[config.mk]
export PLATFORM = ihp-sg13g2
export DESIGN_NAME = shumezuesi_seq16b
export DESIGN_NICKNAME = d
export VERILOG_FILES = /design/src/rtl/mul_pkg.sv /design/src/rtl/mbledhesi16b.sv /design/src/rtl/shumezuesi_seq16b.sv
export SDC_FILE = /design/constraint.sdc
export NUM_CORES = 1
export LEC_CHECK = 0
export ABC_AREA = 1
export BUFFER_PORTS_ARGS = -buffer_cell sg13g2_buf_2
export CORE_MARGIN = 20
export CORE_UTILIZATION = 47
export CTS_CLUSTER_DIAMETER = 80
export DETAILED_ROUTE_END_ITERATION = 8
export GPL_TIMING_DRIVEN = 0
export PLACE_DENSITY_LB_ADDON = 0.2
export RECOVER_POWER = 50
export SLEW_MARGIN = 20
export SYNTH_ARGS = -nofsm -noshare
export SYNTH_HDL_FRONTEND = slang
export SYNTH_SLANG_ARGS = --single-unit
[constraint.sdc]
create_clock -name Clock -period 4.8 [get_ports Clock]
set_input_delay 0.96 -clock Clock [delete_from_list [all_inputs] [get_ports Clock]]
set_output_delay 0.96 -clock Clock [all_outputs]
set_load 0.05 [all_outputs]
[src/rtl/mul_pkg.sv]
// Shared constants and state encoding for the sequential shift-and-add multiplier.
package mul_pkg;

  localparam int WIDTH     = 16;
  localparam int LAST_ITER = WIDTH - 1;

  typedef enum logic [1:0] {
    ST_IDLE = 2'd0,
    ST_RUN  = 2'd1,
    ST_DONE = 2'd2
  } state_t;

endpackage

[src/rtl/mbledhesi16b.sv]
// 16-bit ripple-carry adder with zero carry-in.
module mbledhesi16b (
  input  logic [15:0] A,
  input  logic [15:0] B,
  output logic [15:0] REZ,
  output logic        CarryOut
);

  logic [16:0] carry;

  assign carry[0] = 1'b0;

  for (genvar i = 0; i < 16; i++) begin : g_fa
    assign REZ[i]     = A[i] ^ B[i] ^ carry[i];
    assign carry[i+1] = (A[i] & B[i]) | (carry[i] & (A[i] ^ B[i]));
  end

  assign CarryOut = carry[16];

endmodule

[src/rtl/shumezuesi_seq16b.sv]
// Multi-cycle unsigned 16x16 shift-and-add multiplier with Start/Busy/Done handshake.
// WIDTH is fixed at 16 because the adder instance is a fixed 16-bit ripple adder.
module shumezuesi_seq16b #(
  parameter int WIDTH = 16,
  parameter int CNT_W = 5
) (
  input  logic                 Clock,
  input  logic                 Reset_n,
  input  logic                 Start,
  input  logic [WIDTH-1:0]     A,
  input  logic [WIDTH-1:0]     B,
  output logic                 Busy,
  output logic                 Done,
  output logic [2*WIDTH-1:0]   Product,
  output logic                 Overflow
);

  import mul_pkg::*;

  state_t             state, state_next;
  logic [WIDTH-1:0]   m;
  logic [2*WIDTH-1:0] p;
  logic [2*WIDTH-1:0] p_next;
  logic [CNT_W-1:0]   count;
  logic [WIDTH-1:0]   s;
  logic               c;
  logic               last;

  mbledhesi16b u_add (
    .A        (p[2*WIDTH-1:WIDTH]),
    .B        (m),
    .REZ      (s),
    .CarryOut (c)
  );

  // The adder carry lands in P[31] after the shift, so no product bit is lost.
  assign p_next = p[0] ? {c, s, p[WIDTH-1:1]}
                       : {1'b0, p[2*WIDTH-1:WIDTH], p[WIDTH-1:1]};
  assign last   = (count == CNT_W'(LAST_ITER));

  always_ff @(posedge Clock or negedge Reset_n) begin
    if (!Reset_n) begin
      state <= ST_IDLE;
    end else begin
      state <= state_next;
    end
  end

  always_comb begin
    state_next = state;
    unique case (state)
      ST_IDLE: if (Start) state_next = ST_RUN;
      ST_RUN:  if (last)  state_next = ST_DONE;
      ST_DONE: state_next = ST_IDLE;
      default: state_next = ST_IDLE;
    endcase
  end

  always_comb begin
    Busy = (state == ST_RUN);
    Done = (state == ST_DONE);
  end

  always_ff @(posedge Clock or negedge Reset_n) begin
    if (!Reset_n) begin
      m        <= '0;
      p        <= '0;
      count    <= '0;
      Product  <= '0;
      Overflow <= 1'b0;
    end else begin
      unique case (state)
        ST_IDLE: begin
          if (Start) begin
            m     <= A;
            p     <= {{WIDTH{1'b0}}, B};
            count <= '0;
          end
        end
        ST_RUN: begin
          p     <= p_next;
          count <= count + CNT_W'(1);
          if (last) begin
            Product  <= p_next;
            Overflow <= |p_next[2*WIDTH-1:WIDTH];
          end
        end
        default: ;
      endcase
    end
  end

endmodule

==> results.cfg, run 1 <==
[outcome]
status = complete, but fails checks
violations = fanout limit

[timing]
slew_viol_final = 0
slew_headroom_pct = 87.48
tightest_slew_ps = 314.0
drv_fanout = 1
timing.setup.tns_ps = 0
setup_viol = 0
period_share_pct = 50.51
period_needed_ps = 2424
rsz0062_at_grt = no
hold_viol_final = 0
maxClockFrequency_ghz = 0.4125
fin_skew_ps = 2.488

[detailed_routing]
ant_nets = 0
avgViaCountPerCell = 5.844
wire_per_inst_um = 25.83
drc = 0
drtIter0Drc = 179
vias = 3343
dr.pass1.iters = 4
routed_wl_mm = 14.77

[place]
io_buffer_count = 69
hpwl_mm = 11.68
gp_congestion = 0.5094
placed_area_mm2 = 0.008511

[synthesis]
synth_area_leaders = dfrbpq_1 (57%), nand2_1 (6.5%), nand2_2 (4.9%)
syn_avg_cell_area_um2 = 17.25
ys_types = 24
ys_seq_elements = 88
ys_seq_area_share_pct = 56.55
synth.top_cell.area_share_pct = 56.55
synth_nets = 477
yosysWarnings = 1
synthCells = 442
synth_top_area_cell = dfrbpq_1
syn-cell-area_mm2 = 0.007624

[power_and_ir_drop]
finalPower_w = 0.003444
power.leakage_nw = 454.0
powerDensity_mw_per_mm2 = 385.1
vdd_ir_drop_max_uv = 5480

[layout]
fillers = 831
multiInputGateArea_mm2 = 0.002936
seq_area_mm2 = 0.004311
design_area_mm2 = 0.008943
diodes = 0
drive_gt1_share_pct = 22.20
nets = 601
synthToLayoutAreaGrowth_pct = 17.30

[cts]
cts_tree = done
htree_levels = 4
clockBufferDepth = 2
clock-root-buffer = buf_4
cts_buffers = 17
clk_latency_ps = 330
cts_resized = 0
clk_pin_slew_ps = 40
post-cts-setup-buffers = 0
cts.sinks = 88
postCtsHoldBufs = 0

[critical_path]
endpoint_kind = output pin
worstSetupPathType = register to output pin
cp.required_ps = 3840
worst-endpoint-arrival_ps = 1460
cp_max_fo = 8
startpoint_type = register

[grt]
grt_max_degree = 17
grt_pass1_wl_mm = 23.41
grt.total_usage_pct = 7.329
grt_pass1_vias = 3525
overflow = 0
antenna_found_initial = 0

[min_path]
min_path_type = register to register

[die]
initial_core_util_pct = 49.55
rows = 32
die_w_um = 167.4
die_h_um = 167.4
nWellTaps = 0
die_area_mm2 = 0.02801
io_pins = 70
core_area_mm2 = 0.01539

[run]
drv_cap = 0
## report_power, final
part | total [W] | switching (W) | internal, W
Combinational | 0.00136 | 0.000857 | 0.000498
Sequential | 0.00164 | 0.000141 | 0.00150
Clock | 0.000446 | 0.000189 | 0.000256
## critical path: stages, from the launching register on
cell,delay [ps]
dfrbpq_1,230
inv_1,60
nor2_1,50
buf_1,100
buf_1,180
buf_2,140
buf_1,170
buf_2,200
## routing by layer
metal / wire length, um / vias up / GRT usage, %
Metal2: 7557 / 1490 / 18.04
Metal5: 0 / - / 0
Metal1: - / 1792 / -
Metal4: 371 / 0 / 0
Metal3: 6844 / 61 / 11.97
## cell usage after synthesis, drive strengths merged
cell and n:
dfrbpq 88, a221oi 15, and2 1, inv 40
nand4 3, or2 1, xnor2 10, mux2 17
nand3 8, o21ai 39, nor2 32, nor2b 2
nand2b 2, nand2 102, buf 21, xor2 14
a21oi 26, nand3b 1, a22oi 2, nor3 18
## final cells by class
cell class / count / area share [%]
plain buffers: 21 / 1.745
inverters: 40 / 2.455
flip-flops and latches: 88 / 48.20
repair buffers: 105 / 9.901
multi-input cells: 293 / 32.83
clock inverters: 8 / 0.4869
clock buffers: 17 / 4.382
## cells by family (layout without fill, tap and decap cells)
kind of cell,count (synthesis),after routing,share of synthesized area [%]
mux,17,17,4.046
xor+xnor,24,24,4.569
simple gates,170,170,19.01
buf+inv,61,191,4.950
flops,88,88,56.55
compound gates,82,82,10.87
## sequential cells by signal, summed over array words and instances, names as in the netlist
register and flops:
Product 32, p 32, count 5, state 2
m 16, Overflow 1
## path summary, 6_finish.rpt
kind                                              start                 endpoint  slack [ps]  depth (start not counted)
worst max-delay path               state[0]$_DFFE_PN0P_                     Busy        2380                          7
worst min-delay path            Product[10]$_DFFE_PN0P_  Product[10]$_DFFE_PN0P_         290                          2
worst max register to register     state[0]$_DFFE_PN0P_     Overflow$_DFFE_PN0P_        2580                         17
worst min register to register  Product[10]$_DFFE_PN0P_  Product[10]$_DFFE_PN0P_         290                          2
max in group asynchronous                       Reset_n   Product[0]$_DFFE_PN0P_        3230                          4
min in group asynchronous                       Reset_n        p[22]$_DFFE_PN0P_        1040                          2
## cells in the final DEF (no fill, tap or decap)
cell | Yosys | layout
nand4_1 | 3 | 3
buf_1 | 18 | 56
nand3_1 | 8 | 8
nor2_2 | 3 | 3
buf_4 | 0 | 1
inv_1 | 39 | 47
nand2_2 | 34 | 34
nor2_1 | 29 | 29
nand2b_1 | 2 | 2
xor2_1 | 14 | 14
a21oi_1 | 26 | 26
nor2b_2 | 2 | 2
nor3_1 | 18 | 18
or2_1 | 1 | 1
buf_8 | 0 | 16
mux2_1 | 17 | 17
a22oi_1 | 2 | 2
inv_2 | 1 | 1
a221oi_1 | 15 | 15
and2_1 | 1 | 1
nand3b_1 | 1 | 1
buf_2 | 3 | 70
o21ai_1 | 39 | 39
xnor2_1 | 10 | 10
nand2_1 | 68 | 68
dfrbpq_1 | 88 | 88
## stage by stage
step                util [%]  cells  setup WS (ps)  hold slack (ps)
finish                 58.13    572           2376            288.5
global route           58.13    572           2227            300.8
floorplan                  -    442           2879            265.8
detailed placement     55.32    547           2461            281.0
CTS                    58.15    572           2351            291.6
global placement       53.62    511           2477            276.4
Power figures use the tool's default switching activity.
==> run 2: changes to the inputs <==
--- a/config.mk
+++ b/config.mk
@@ -5,7 +5,7 @@
 export SDC_FILE = /design/constraint.sdc
 export NUM_CORES = 1
 export LEC_CHECK = 0
-export ABC_AREA = 1
+export ABC_AREA = 0
 export BUFFER_PORTS_ARGS = -buffer_cell sg13g2_buf_2
 export CORE_MARGIN = 20
 export CORE_UTILIZATION = 47
==> constraint.sdc (replaced) <==
create_clock -name Clock -period 2.3 [get_ports Clock]
set_input_delay 0.46 -clock Clock [delete_from_list [all_inputs] [get_ports Clock]]
set_output_delay 0.46 -clock Clock [all_outputs]
set_load 0.05 [all_outputs]
==> results.cfg, run 2 <==
[outcome]
status = complete, but fails checks
violations = fanout limit

[die]
die_h_um = 171.0
die_w_um = 171.0
nWellTaps = 0
die_area_mm2 = 0.02925
io_pins = 70
core_area_mm2 = 0.01629
initial_core_util_pct = 49.55
rows = 33

[synthesis]
yosysWarnings = 1
synth_most_common_cell = dfrbpq_1
ys_types = 28
syn_avg_cell_area_um2 = 16.99
ys.flop_type = dfrbpq_1
synth_top_area_cell = dfrbpq_1
synth_common_cells = dfrbpq_1 (88), o21ai_1 (59), nand2_1 (55), nor2_1 (39), a21oi_1 (37)
synth_area_leaders = dfrbpq_1 (53%), o21ai_1 (6.6%), mux2_1 (6.3%)
synth_nets = 510
synth.top_cell.area_share_pct = 53.42
ys_seq_elements = 88
synthCells = 475
ys_seq_area_share_pct = 53.42
syn-cell-area_mm2 = 0.008070

[power_and_ir_drop]
powerDensity_mw_per_mm2 = 729.0
clockPowerShare_pct = 13.6
p_int_w = 0.004532
power.leakage_nw = 484.1
p_seq_share_pct = 49.2
switching_share_pct = 33.59
vdd_ir_drop_max_uv = 5584
combPwrFrac_pct = 37.2
p_sw_w = 0.002293

[cts]
cts_buffers = 17
clockBufferDepth = 2
cts.sinks = 88
postCtsHoldBufs = 0
cts_tree = done
clk_latency_ps = 330
clk_pin_slew_ps = 40
clock-root-buffer = buf_4
cts_resized = 0
htree_levels = 4
post-cts-setup-buffers = 0

[timing]
slew_viol_final = 0
setup_viol = 0
rsz0062_at_grt = no
tightest_slew_ps = 281.2
maxClockFrequency_ghz = 0.4729
hold_viol_final = 0
drv_fanout = 1
timing.setup.tns_ps = 0
period_share_pct = 91.93
fin_skew_ps = 4.303
period_needed_ps = 2114
slew_headroom_pct = 88.79

[detailed_routing]
avgViaCountPerCell = 6.318
routed_wl_mm = 16.70
dr.pass1.iters = 4
wire_per_inst_um = 27.55
ant_nets = 0
drtIter0Drc = 215
drc = 0
vias = 3829

[layout]
diodes = 0
layoutNonFillerInstCount = 606
drive_gt1_share_pct = 11.39
nets = 635
final_common_cell = buf_1
mostFrequentLayoutCells = buf_1 (93), dfrbpq_1 (88), o21ai_1 (59)
top_regs = Product: 32 flops, p: 32 flops, m: 16 flops
synthToLayoutAreaGrowth_pct = 16.01

[critical_path]
worst-endpoint-arrival_ps = 2320
startpoint_type = register
cp_max_fo = 5
r2r_cells = 12
worstSetupPathType = register to register
endpoint_kind = register
cp.required_ps = 2500

[place]
dp_cells = 581
io_buffer_count = 69
gp_congestion = 0.4752
hpwl_mm = 13.27

[grt]
grt_pass1_vias = 3855
grt.total_usage_pct = 7.889
antenna_found_initial = 0
grt_pass1_wl_mm = 25.78
overflow = 0
grt_max_degree = 17

[min_path]
min_path_type = input port to register
holdPathStages = 3

[run]
drv_cap = 0
run 2: cell count changes in the layout (fill, tap and decap cells not counted), sizes merged, moves of 8 or more:
cell	delta
nand2	-47
nor3	-11
a21o	+8
a21oi	+11
mux2	+11
and2	+9
a22oi	+20
inv	-24
buf	+18
o21ai	+20
a221oi	-10
run 2: layout make-up:
class                   instances  area [um^2]
flip-flops and latches         88         4311
inverters                      16        87.09
multi-input cells             333         3391
clock buffers                  17        391.9
clock inverters                 8        43.55
plain buffers                  38        281.2
fillers                       865         6924
repair buffers                106        856.4
run 2: cells by family after synthesis:
| group | count (synthesis) | share of synthesized area, % |
|---|---|---|
| buffers and inverters | 54 | 4.564 |
| flip-flops | 88 | 53.42 |
| AO/OA/AOI/OAI | 131 | 15.91 |
| XOR/XNOR | 22 | 3.957 |
| AND/OR/NAND/NOR | 152 | 15.85 |
| multiplexers | 28 | 6.296 |
run 2: worst max-delay path, stage by stage (launching register included):
cell and delay (ps):
dfrbpq_1 230, a21o_1 150, a221oi_1 140, o21ai_1 220, nand4_1 250, a21oi_1 170
a221oi_1 100, buf_2 120, o21ai_1 160, a21oi_1 110, nor3_2 110, xnor2_1 130
a21oi_1 90
run 2: per-stage QoR:
step / area [um^2] / hold slack (ps) / total power, W / setup WS (ps) / utilization, %
2_1_floorplan: 8070 / 273.2 / 0.005193 / 509.1 / -
3_3_place_gp: 8696 / 287.7 / 0.005802 / 289.8 / 53.40
3_5_place_dp: 8965 / 292.5 / 0.005952 / 237.4 / 55.05
4_1_cts: 9400 / 273.9 / 0.006896 / 204.8 / 57.72
5_1_grt: 9362 / 269.8 / 0.007221 / 25.26 / 57.49
6_report: 9362 / 283.0 / 0.006825 / 185.5 / 57.49
run 2: final timing paths:
path,from,endpoint,slack (ps)
worst min-delay path,A[13],m[13]$_DFFE_PN0P_,280
worst min register to register,p[1]$_DFFE_PN0P_,p[1]$_DFFE_PN0P_,300
worst max-delay path,p[16]$_DFFE_PN0P_,Product[29]$_DFFE_PN0P_,190
max in group asynchronous,Reset_n,p[10]$_DFFE_PN0P_,950
worst max register to register,p[16]$_DFFE_PN0P_,Product[29]$_DFFE_PN0P_,190
min in group asynchronous,Reset_n,p[29]$_DFFE_PN0P_,490
run 2: power by group through the flow:
stage          clock, W  combinational [W]  sequential, W
2_1_floorplan         0            0.00151        0.00368
3_3_place_gp          0            0.00244        0.00336
3_5_place_dp          0            0.00257        0.00338
4_1_cts        0.000949            0.00258        0.00336
5_1_grt         0.00101            0.00280        0.00342
6_report       0.000929            0.00254        0.00336
run 2: layer usage:
layer   routed length, um  GRT usage [%]
Metal2               8720          20.40
Metal4                562         0.1413
Metal3               7412          12.01
Metal5                  0              0
